===== src/rtl/pseudo_pkg.sv =====
// Shared definitions for the 8-bit Fibonacci LFSR generator (pseudo) and its
// reverse stepper (pseudo_rev): width, tap mask, FSM states and step functions.
package pseudo_pkg;

  localparam int LFSR_W = 8;

  // Taps at bits 7,5,4,3: x^8+x^6+x^5+x^4+1, maximal length 255.
  localparam logic [LFSR_W-1:0] TAPS = 8'hB8;

  typedef enum logic {
    IDLE = 1'b0,
    STEP = 1'b1
  } pseudo_state_e;

  function automatic logic [LFSR_W-1:0] lfsr_fwd(input logic [LFSR_W-1:0] q);
    return {q[LFSR_W-2:0], ^(q & TAPS)};
  endfunction

  // Undo one forward step: the new LSB was the feedback bit, so the lost MSB
  // is that bit XORed with the other taps, which now sit one position higher.
  function automatic logic [LFSR_W-1:0] lfsr_rev(input logic [LFSR_W-1:0] q);
    return {q[0] ^ (^(q[LFSR_W-1:1] & TAPS[LFSR_W-2:0])), q[LFSR_W-1:1]};
  endfunction

endpackage


===== src/rtl/pseudo_edge.sv =====
// Rising-edge detector whose history resets to 1, so a level already high
// when reset is released is not reported as an edge.
module pseudo_edge (
  input  logic clk,
  input  logic rst_n,
  input  logic sig,
  output logic rise
);

  logic sig_q;

  always_ff @(posedge clk or negedge rst_n) begin
    if (!rst_n) begin
      sig_q <= 1'b1;
    end else begin
      sig_q <= sig;
    end
  end

  assign rise = sig & ~sig_q;

endmodule


===== src/rtl/pseudo_rev.sv =====
// Reverse stepper for the pseudo LFSR: unwinds num_in by seq_num steps, one per
// clock, to recover the seed. Optional seed compare: define PSEUDO_REV_MATCH_EN.
module pseudo_rev
  import pseudo_pkg::*;
#(
  parameter int WIDTH = 8,
  parameter int CNT_W = 8
) (
  input  logic             clk,
  input  logic             rst_n,
  input  logic             start,
  input  logic [WIDTH-1:0] num_in,
  input  logic [CNT_W-1:0] seq_num,
`ifdef PSEUDO_REV_MATCH_EN
  input  logic [WIDTH-1:0] exp_seed,
  output logic             match,
`endif
  output logic [WIDTH-1:0] seed,
  output logic             busy,
  output logic             done,
  output logic             zero_err
);

  pseudo_state_e    fsm;
  logic [WIDTH-1:0] state_reg;
  logic [CNT_W-1:0] cnt;
  logic             start_rise;
  logic             launch;

  pseudo_edge u_edge (
    .clk  (clk),
    .rst_n(rst_n),
    .sig  (start),
    .rise (start_rise)
  );

  // The done cycle is already IDLE, so it is excluded explicitly: edges there are dropped.
  assign launch = start_rise && (fsm == IDLE) && !done;

  always_ff @(posedge clk or negedge rst_n) begin
    if (!rst_n) begin
      fsm       <= IDLE;
      state_reg <= '0;
      cnt       <= '0;
      seed      <= '0;
      busy      <= 1'b0;
      done      <= 1'b0;
      zero_err  <= 1'b0;
    end else begin
      done <= 1'b0;
      case (fsm)
        IDLE: begin
          if (launch) begin
            state_reg <= num_in;
            cnt       <= seq_num;
            zero_err  <= (num_in == '0);
            busy      <= 1'b1;
            fsm       <= STEP;
          end
        end
        STEP: begin
          if (cnt != '0) begin
            state_reg <= lfsr_rev(state_reg);
            cnt       <= cnt - CNT_W'(1);
          end else begin
            seed <= state_reg;
            done <= 1'b1;
            busy <= 1'b0;
            fsm  <= IDLE;
          end
        end
        default: fsm <= IDLE;
      endcase
    end
  end

`ifdef PSEUDO_REV_MATCH_EN
  logic [WIDTH-1:0] exp_q;

  // Compare is evaluated on the same edge that publishes seed, so match and
  // seed always describe the same completed operation.
  always_ff @(posedge clk or negedge rst_n) begin
    if (!rst_n) begin
      exp_q <= '0;
      match <= 1'b0;
    end else begin
      if (launch) begin
        exp_q <= exp_seed;
      end
      if (fsm == STEP && cnt == '0) begin
        match <= (state_reg == exp_q);
      end
    end
  end
`endif

endmodule


===== config.mk =====
export PLATFORM = ihp-sg13g2
export DESIGN_NAME = pseudo_rev
export DESIGN_NICKNAME = d
export VERILOG_FILES = /design/src/rtl/pseudo_pkg.sv /design/src/rtl/pseudo_edge.sv /design/src/rtl/pseudo_rev.sv
export SDC_FILE = /design/constraint.sdc
export NUM_CORES = 1
export LEC_CHECK = 0
export BUFFER_PORTS_ARGS = -buffer_cell sg13g2_buf_2
export CAP_MARGIN = 10
export CELL_PAD_IN_SITES_DETAIL_PLACEMENT = 1
export CELL_PAD_IN_SITES_GLOBAL_PLACEMENT = 1
export CORE_UTILIZATION = 45
export CTS_BUF_LIST = sg13g2_buf_8
export DETAILED_ROUTE_END_ITERATION = 7
export GPL_TIMING_DRIVEN = 0
export HOLD_SLACK_MARGIN = 0.1
export PLACE_DENSITY = 0.85
export RECOVER_POWER = 25
export SYNTH_ARGS = -nofsm -noshare
export SYNTH_HDL_FRONTEND = slang
export SYNTH_HIERARCHICAL = 1
export SYNTH_SLANG_ARGS = --single-unit
export TNS_END_PERCENT = 5

===== constraint.sdc =====
create_clock -name clk -period 1.3 [get_ports clk]
set_clock_uncertainty 0.1 [all_clocks]
set_input_delay 0.26 -clock clk [delete_from_list [all_inputs] [get_ports clk]]
set_output_delay 0.26 -clock clk [all_outputs]
set_load 0.01 [all_outputs]

Yosys cells after proc, flatten, opt, wreduce, memory -nomap -nowiden
Index checks and enable logic that the tools add are counted.

ROM bits: 0. Output and inout bits: 11. Word-level logic and storage cells: 41. Bits of input ports: 19. Register bits: 29. RAM bits: 0. Bits in latches: 0. Memories: 0.

Bitwise logic cells: 5. Multipliers: 0. $lt $le $gt $ge: 0. Muxes and demuxes: 14. Add/sub/neg operators: 1. Shift-type cells: 0. Div/mod/pow operators: 0. Equal/unequal tests: 3. Reductions and logical operators: 10.

Operator list (count): $mux W8 (4); $pmux W8 S2 (2); $logic_not A8 Y1 (1); $reduce_and A2 Y1 (4); $reduce_bool A8 Y1 (1); $sub A8 B1 Y8 const B (1); $reduce_xor A7 Y1 (1); $mux W1 (6); $ne A2 B2 Y1 const B (2); $pmux W1 S2 (2); $not A1 Y1 (3); $logic_and A1 B1 Y1 (2); $ne A2 B1 Y1 const B (1); $and A1 B1 Y1 (1); $logic_not A1 Y1 (1); $xor A1 B1 Y1 (1).

Longest topological paths before layout
Gate-level depths: netlist of run 1.

Depth in word-level cells: 6. Gate-level depth with buffers: 6. Depth with buffers taken out: 5.

Hierarchy
Netlist of run 1, hierarchy kept.

By module, submodules not included: pseudo_rev (times used 1, area an instance 2476.6 um^2, sequential area each 1371.7 um^2, cells each 130); pseudo_edge (times used 1, area an instance 63.5 um^2, sequential area each 49.0 um^2, cells each 3).

Least setup slack after synthesis of run 1
OpenSTA, ideal clock, no wires.

Path type: input port to flip-flop. Start: input start. End: register cnt[6]. Data arrival time: 953 ps. Buffers on the path: 1. Setup time: 123 ps. Cell stages on the path: 6. Data required time: 1077 ps. Slack: 125 ps. Cells stage by stage: and2_1 -> nor2b_1 -> buf_1 -> mux2_1 -> a22oi_1 -> o21ai_1.

Longest elaborated chain between the ends: 5.

RTL lines: from (decl) (line pseudo_rev.sv:11) `input logic start,`; $and A1 B1 Y1 (line pseudo_edge.sv:20) `assign rise = sig & ~sig_q;`; $logic_and A1 B1 Y1 (2 in series) (line pseudo_rev.sv:38) `assign launch = start_rise && (fsm == IDLE) && !done;`; $ne A2 B2 Y1 (no source line); $reduce_and A2 Y1 (no source line); to (signal assigned) (line pseudo_rev.sv:55) `cnt <= seq_num;`; to (signal assigned) (line pseudo_rev.sv:64) `cnt <= cnt - CNT_W'(1);`; to (decl) (line pseudo_rev.sv:26) `logic [CNT_W-1:0] cnt;`.

No other way between the ends. A chain may end at the register's enable or synchronous reset.

Worst setup path after layout of run 1
Start: register fsm. End: register state_reg[1].

Longest elaborated chain between the ends: 5. Elaborated cells on any way between the ends: 7.

RTL lines: from (decl) (line pseudo_rev.sv:24) `pseudo_state_e fsm;`; from (signal assigned) (line pseudo_rev.sv:42) `fsm <= IDLE;`; from (signal assigned) (line pseudo_rev.sv:58) `fsm <= STEP;`; from (signal assigned) (line pseudo_rev.sv:69) `fsm <= IDLE;`; $not A1 Y1 (no source line); $logic_and A1 B1 Y1 (2 in series) (line pseudo_rev.sv:38); $ne A2 B2 Y1 (no source line); $reduce_and A2 Y1 (no source line); to (signal assigned) (line pseudo_rev.sv:54) `state_reg <= num_in;`; to (signal assigned) (line pseudo_rev.sv:63) `state_reg <= lfsr_rev(state_reg);`; to (decl) (line pseudo_rev.sv:25) `logic [WIDTH-1:0] state_reg;`.

Several ways; a longest one is shown, not always the timed one.

==> flow_metrics.tcl, run 1 <==
set metrics [dict create \
    cpLargestDelayFamily "buffers and inverters" \
    wirelength_um 5720 \
    multiInputGateArea_um2 1020 \
    synth.distinct_cells 25 \
    critPathKind "register to register" \
    cp-end-kind "register" \
    routed_via_density 6.29 \
    place.gp.congestion 0.478 \
    grt_antenna_before_repair 0 \
    final_hold_viol_count 0 \
    rsz0062_at_grt "true" \
    first_global_vias 1250 \
    max_slew_margin 0.908 \
    cp.arrival_ps 1160 \
    core_area_um2 5340 \
    wl_per_cell_um 30.4 \
    cts.htree.levels 3 \
    num_rows 19 \
    drc 0 \
    syn_inst 133 \
    status "finished, final reports clean" \
    nNetsFinal 206 \
    track_usage 0.0727 \
    fmax_mhz 799 \
    layout_min_cycle_time_ps 1250 \
    period_share 0.963 \
    finalSetupViolCount 0 \
    via_count 1182 \
    seq_area_frac_synth 0.559 \
    clock_path_buffers 2 \
    fin_setup_tns_ps 0 \
    pin_count 30 \
    worst-path-max-fanout 8 \
    tightest_slew_ps 232 \
    die_area_um2 12100 \
    dpl.hpwl_um 4120 \
    drive_above_1_share 0.287 \
    timing.final.max_slew_violations 0 \
    grt_pass1_wl_um 9100 \
    slowest_stage "dfrbpq_2" \
    start_util 0.475 \
    areaGrowthSynthToFinish_pct 26.3 \
    vdd_drop_max_v 0.00684 \
    cap_violations 0 \
    cts_buffers 9 \
    synth_nets 152 \
    clk_pin_slew_ps 20 \
    finalPower_mw 3.76 \
    die-height_um 110 \
    grt_start_max_net_pins 9 \
    drtIter0Drc 128 \
    fp.dieW_um 110 \
    min_path_type "primary input to register" \
    regArea_um2 1420 \
    p_leak_nw 137 \
    yosysWarnings 4 \
    io_buffer_count 29 \
    rrSetupSlack_ps 50 \
    ys_seq_elements 29 \
    grt.overflow.total 0 \
    ant_nets 0 \
    cpPeakStageDelay_ps 210 \
    power_density_nw_per_um2 1170 \
    clock-root-buffer "buf_8" \
    critPathLaunchType "register" \
    tap_cells 0 \
    cts_tree "done" \
    drv_fanout 0 \
    diodes 0 \
    syn_area_um2 2540 \
    timing.critical_path.buf_inv 5 \
    crit_chain "buf_8 > inv_1 > buf_2 > buf_4 > a21oi_2 > buf_8 > nor2_2 > a221oi_1" \
    required_ps 1210 \
    cp_common_cell "buf_8" \
    clkSinkCount 29 \
    insertion_delay_ps 170 \
    synth.avg_cell_area_um2 19.1 \
    drt-pass1-iter-count 4 \
    fillers 343 \
]
==> cells in the mapped netlist (all sizes together) <==
| cell type | instances | area, um2 |
|---|---|---|
| a221oi | 7 | 102 |
| and2 | 4 | 36.3 |
| dfrbpq | 29 | 1420 |
| nand3 | 1 | 9.07 |
| xor2 | 1 | 14.5 |
| xnor2 | 6 | 87.1 |
| a21oi | 5 | 50.8 |
| inv | 14 | 76.2 |
| nor2 | 12 | 90.7 |
| nor4 | 4 | 65.3 |
| o21ai | 8 | 72.6 |
| nor3 | 3 | 27.2 |
| a21o | 2 | 25.4 |
| a22oi | 1 | 10.8 |
| nand3b | 2 | 25.4 |
| nor2b | 2 | 18.1 |
| buf | 4 | 39.9 |
| nand2 | 13 | 94.3 |
| mux2 | 15 | 274 |
==> timing repair <==
item                                   4_1_cts  5_1_grt
pin swaps                                    1        3
setup buffers                                2        2
endpoints found under the hold margin        1        0
setup endpoints to repair                   18       21
resized for setup                           10        9
hold buffers                                 1        0
==> worst reg2reg max path, delay by kind of cell (launching register included) <==
kind            cells  stage delay [ps]
compound gates      2              270
buf+inv             5              430
flops               1              210
simple gates        1               80
==> cell families (layout without fill, tap and decap cells) <==
logic type      count (synthesis)  in the layout  share of synthesized area
compound gates                 23             23                      0.103
xor+xnor                        7              7                     0.0400
buf+inv                        18             73                     0.0457
flops                          29             29                      0.559
mux                            15             15                      0.108
simple gates                   41             41                      0.144
==> per-stage QoR <==
step / area (um2) / std cells / setup WS [ps] / utilization / hold slack, ps
5_1_grt: 3210 / 188 / -28.0 / 0.600 / 174
4_1_cts: 3170 / 187 / 2.80 / 0.594 / 165
3_5_place_dp: 2880 / 172 / -267 / 0.538 / 195
2_1_floorplan: 2540 / 133 / 125 / - / 190
3_3_place_gp: 2800 / 162 / -94.1 / 0.525 / 193
6_report: 3210 / 188 / 48.5 / 0.600 / 168
==> per-layer routing <==
layer   wire length, um  share of wire  global-route usage  vias up
Metal5               20         0.0035                   0        -
Metal4              247          0.043             0.00437        2
Metal3             2010           0.35              0.0905       34
Metal2             3440           0.60               0.213      554
Metal1                -              -                   -      592
==> final timing paths <==
path,from,endpoint,depth (start not counted)
worst max-delay path,fsm,state_reg[1],8
worst min-delay path,seq_num[2],cnt[2],3
worst max register to register,fsm,state_reg[1],8
worst min register to register,seed[7],seed[7],1
max in group asynchronous,rst_n,state_reg[6],4
min in group asynchronous,rst_n,seed[5],2
==> placed cells by master, fill, tap and decap left out <==
cell	n
buf_2	29
dfrbpq_1	28
inv_1	17
mux2_1	14
nor2_1	11
buf_8	11
buf_1	11
nand2_1	10
o21ai_1	8
a221oi_1	7
xnor2_1	6
buf_4	4
a21oi_1	4
and2_1	3
nand2_2	3
nor3_1	3
nor4_2	2
nor2b_1	2
nor4_1	2
nand3b_1	2
a21o_1	2
and2_2	1
a21oi_2	1
nor2_2	1
nand3_1	1
xor2_1	1
a22oi_1	1
mux2_2	1
dfrbpq_2	1
dlygate4sd3_1	1
==> layout make-up <==
| class | instances | share of cell area |
|---|---|---|
| Clock inverter | 3 | 0.00509 |
| Buffer | 3 | 0.0102 |
| Clock buffer | 9 | 0.0662 |
| Timing Repair Buffer | 44 | 0.135 |
| Sequential cell | 29 | 0.443 |
| Inverter | 14 | 0.0238 |
| Multi-Input combinational cell | 86 | 0.317 |
==> power by group <==
group | internal, mW | switching, mW | total [mW]
combinational | 0.514 | 0.514 | 1.03
sequential | 1.75 | 0.205 | 1.96
clock | 0.513 | 0.264 | 0.777
total | 2.78 | 0.983 | 3.76
No activity file was read; power rests on OpenSTA's default activity.
==> run 2: changes to the inputs <==
--- a/config.mk
+++ b/config.mk
@@ -10,12 +10,14 @@
 export CELL_PAD_IN_SITES_DETAIL_PLACEMENT = 1
 export CELL_PAD_IN_SITES_GLOBAL_PLACEMENT = 1
 export CORE_UTILIZATION = 45
-export CTS_BUF_LIST = sg13g2_buf_8
+export CTS_BUF_LIST = sg13g2_buf_2 sg13g2_buf_4 sg13g2_buf_8
 export DETAILED_ROUTE_END_ITERATION = 7
 export GPL_TIMING_DRIVEN = 0
 export HOLD_SLACK_MARGIN = 0.1
 export PLACE_DENSITY = 0.85
 export RECOVER_POWER = 25
+export REMOVE_ABC_BUFFERS = 1
+export SLEW_MARGIN = 25
 export SYNTH_ARGS = -nofsm -noshare
 export SYNTH_HDL_FRONTEND = slang
 export SYNTH_HIERARCHICAL = 1
==> flow_metrics.tcl, run 2 (synthesis results as in run 1) <==
set metrics [dict create \
    status "finished, final reports clean" \
    placed_area_um2 2840 \
    drt-pass1-iter-count 4 \
    via_count 1162 \
    fin_hold_ws_ps 116 \
    insertion_delay_ps 220 \
    vdd_drop_max_v 0.00832 \
    required_ps 1280 \
    cp.arrival_ps 1210 \
    wirelength_um 5120 \
    drive_above_1_share 0.257 \
    fillers 365 \
    areaGrowthSynthToFinish_pct 20.9 \
    drc 0 \
    final_hold_viol_count 0 \
    startpoint "cnt[5]" \
    fin_util 0.575 \
    dpl.hpwl_um 3910 \
    cap_violations 0 \
    grt_start_max_net_pins 9 \
    fin_setup_tns_ps 0 \
    drv_fanout 0 \
    finalSetupViolCount 0 \
    clock-root-buffer "buf_4" \
    diodes 0 \
    core_area_um2 5340 \
    p_leak_nw 136 \
    nNetsFinal 205 \
    track_usage 0.0627 \
    dp_slack_ps -313 \
    rsz0062_at_grt "false" \
    critPathLaunchType "register" \
    die-height_um 110 \
    reg2reg_from "cnt[5]" \
    die_area_um2 12100 \
    first_global_vias 1247 \
    worst_slack_ps 70.8 \
    place.gp.congestion 0.473 \
    pin_count 30 \
    start_util 0.475 \
    hold_start "seq_num[2]" \
    critPathKind "register to register" \
    layout_min_cycle_time_ps 1230 \
    num_rows 19 \
    min_path_type "primary input to register" \
    grt.overflow.total 0 \
    tightest_slew_ps 233 \
    period_share 0.946 \
    timing.final.max_slew_violations 0 \
    worst-path-max-fanout 8 \
    routed_via_density 6.21 \
    max_slew_margin 0.907 \
    grt_pass1_wl_um 7970 \
    grt_antenna_before_repair 0 \
    wl_per_cell_um 27.4 \
    drtIter0Drc 89 \
    clk_pin_slew_ps 40 \
    tap_cells 0 \
    fmax_mhz 814 \
    ant_nets 0 \
    fp.dieW_um 110 \
    cts_buffers 9 \
    clkSinkCount 29 \
    clock_path_buffers 2 \
    io_buffer_count 29 \
    cts.htree.levels 3 \
    cts_tree "done" \
    stdcell_area_um2 3070 \
    final_cell_mix "dfrbpq_1, buf_2, inv_1" \
    cp-end-kind "register" \
    power_density_nw_per_um2 1090 \
]
## run 2: through the flow
stage / instances / power, mW
after detailed placement: 168 / 2.84
final: 187 / 3.35
after global placement: 158 / 2.74
after CTS: 183 / 3.33
after floorplan: 129 / 2.50
after global routing: 187 / 3.54
## run 2: path summary, 6_finish.rpt
path	endpoint	slack (ps)	depth (start not counted)
worst max-delay path	state_reg[3]	70	6
worst min register to register	busy	220	1
max in group asynchronous	state_reg[4]	300	4
worst min-delay path	cnt[2]	120	3
worst max register to register	state_reg[3]	70	6
min in group asynchronous	u_edge/sig_q	270	2
## run 2: worst max-delay path, stage by stage, from the launching register on
cell	delay (ps)
dfrbpq_1	220
nor4_2	190
buf_1	120
a21oi_2	80
buf_4	110
nor2_2	140
a221oi_1	130
## run 2: area by class of cell
class | instances | area (um2) | share of cell area
Clock buffer | 9 | 131 | 0.0426
Clock inverter | 3 | 16.3 | 0.00532
Inverter | 14 | 76.2 | 0.0248
Multi-Input combinational cell | 86 | 1010 | 0.329
Sequential cell | 29 | 1420 | 0.463
Timing Repair Buffer | 46 | 417 | 0.136
## run 2: timing repair
action,in CTS,in global routing
hold buffers,1,0
resized for setup,4,4
endpoints found under the hold margin,1,0
gates cloned,0,0
setup endpoints to repair,20,16
pin swaps,1,4
setup buffers,2,4
## run 2: layer usage
layer / part of all wire / track usage / wire length (um)
Metal2: 0.60 / 0.182 / 3080
Metal3: 0.39 / 0.0825 / 1990
Metal4: 0.011 / 0 / 54
Metal5: 0 / 0 / 0
## run 2: power by group
group | internal, mW | switching (mW) | total, mW
Clock | 0.259 | 0.217 | 0.476
Combinational | 0.475 | 0.453 | 0.928
Sequential | 1.75 | 0.195 | 1.94
==> run 3: changes to the inputs <==
--- a/config.mk
+++ b/config.mk
@@ -14,6 +14,7 @@
 export DETAILED_ROUTE_END_ITERATION = 7
 export GPL_TIMING_DRIVEN = 0
 export HOLD_SLACK_MARGIN = 0.1
+export MAX_ROUTING_LAYER = Metal4
 export PLACE_DENSITY = 0.85
 export RECOVER_POWER = 25
 export REMOVE_ABC_BUFFERS = 1
==> flow_metrics.tcl, run 3 (synthesis results as in run 1) <==
set metrics [dict create \
    wirelength_um 5130 \
    rsz0062_at_grt "false" \
    ant_nets 0 \
    route.metal4.wl_um 88 \
    power_density_nw_per_um2 1090 \
    fin_hold_ws_ps 116 \
    status "finished, final reports clean" \
    clock_path_buffers 2 \
    max_slew_margin 0.907 \
    critPathKind "register to register" \
    wl_per_cell_um 27.4 \
    nNetsFinal 205 \
    vdd_drop_max_v 0.00832 \
    fmax_mhz 812 \
    die-height_um 110 \
    tightest_slew_ps 233 \
    drive_above_1_share 0.257 \
    fillers 365 \
    worst-path-max-fanout 8 \
    drt-pass1-iter-count 4 \
    die_area_um2 12100 \
    clk_pin_slew_ps 40 \
    insertion_delay_ps 220 \
    worst_slack_ps 68.2 \
    wl_metal3_um 1980 \
    clock-root-buffer "buf_4" \
    io_buffer_count 29 \
    track_usage 0.0877 \
    period_share 0.948 \
    drv_fanout 0 \
    fin_setup_tns_ps 0 \
    tap_cells 0 \
    timing.final.max_slew_violations 0 \
    via_count 1154 \
    areaGrowthSynthToFinish_pct 20.9 \
    final_hold_viol_count 0 \
    grt_pass1_wl_um 8050 \
    final_cells 187 \
    finalPower_mw 3.35 \
    grt_antenna_before_repair 0 \
    layout_min_cycle_time_ps 1230 \
    min_path_type "primary input to register" \
    place.gp.congestion 0.584 \
    grt.overflow.total 0 \
    fp.dieW_um 110 \
    cp-end-kind "register" \
    pin_count 30 \
    cts_tree "done" \
    dp_slack_ps -313 \
    diodes 0 \
    cts_buffers 9 \
    top_layer "Metal4" \
    finalSetupViolCount 0 \
    cp.arrival_ps 1210 \
    critPathLaunchType "register" \
    wirelength_metal2_um 3060 \
    num_rows 19 \
    start_util 0.475 \
    multiInputGateArea_um2 1010 \
    cts.htree.levels 3 \
    regArea_um2 1420 \
    drc 0 \
    drtIter0Drc 69 \
    required_ps 1280 \
    clkSinkCount 29 \
    first_global_vias 1250 \
    grt_start_max_net_pins 9 \
    core_area_um2 5340 \
    routed_via_density 6.17 \
    dp.cells 168 \
    p_leak_nw 136 \
    final_cell_mix "dfrbpq_1, buf_2, inv_1" \
    dpl.hpwl_um 3910 \
    cap_violations 0 \
]
run 3: worst max-delay path, cell delays in order (launching register included):
cell      delay, ps
dfrbpq_1        210
nor4_2          200
buf_2           130
a21oi_2          70
buf_4           110
nor2_2          140
a221oi_1        120
run 3: worst paths after layout:
kind                                 start      endpoint  slack (ps)  cells after the start
worst max register to register      cnt[3]  state_reg[3]          70                      6
min in group asynchronous            rst_n  u_edge/sig_q         260                      2
worst min-delay path            seq_num[2]        cnt[2]         120                      3
worst min register to register     seed[7]       seed[7]         210                      1
max in group asynchronous            rst_n  state_reg[6]         310                      4
worst max-delay path                cnt[3]  state_reg[3]          70                      6
run 3: through the flow:
step | area [um2] | util
CTS | 3030 | 0.567
global placement | 2760 | 0.517
finish | 3070 | 0.575
global route | 3070 | 0.575
detailed placement | 2840 | 0.531
floorplan | 2500 | -
run 3: final cells by class:
type                            instances  area share
Timing Repair Buffer                   46       0.136
Clock inverter                          3     0.00532
Inverter                               14      0.0248
Multi-Input combinational cell         86       0.329
Clock buffer                            9      0.0426
Sequential cell                        29       0.463
run 3: layer usage:
| layer | track usage | vias to the layer above |
|---|---|---|
| Metal4 | 0 | 0 |
| Metal2 | 0.182 | 547 |
| Metal1 | - | 585 |
| Metal5 | - | - |
| Metal3 | 0.0825 | 22 |
run 3: timing repair:
action	in CTS	in global routing
resized for setup	4	4
endpoints found under the hold margin	1	0
pin swaps	1	4
hold buffers	1	0
endpoints found under the setup margin	20	16
setup buffers	2	4
run 3: power by group:
part / total, mW / switching [mW] / internal [mW]
combinational: 0.927 / 0.452 / 0.475
sequential: 1.94 / 0.194 / 1.75
clock: 0.479 / 0.219 / 0.259
total: 3.35 / 0.866 / 2.48
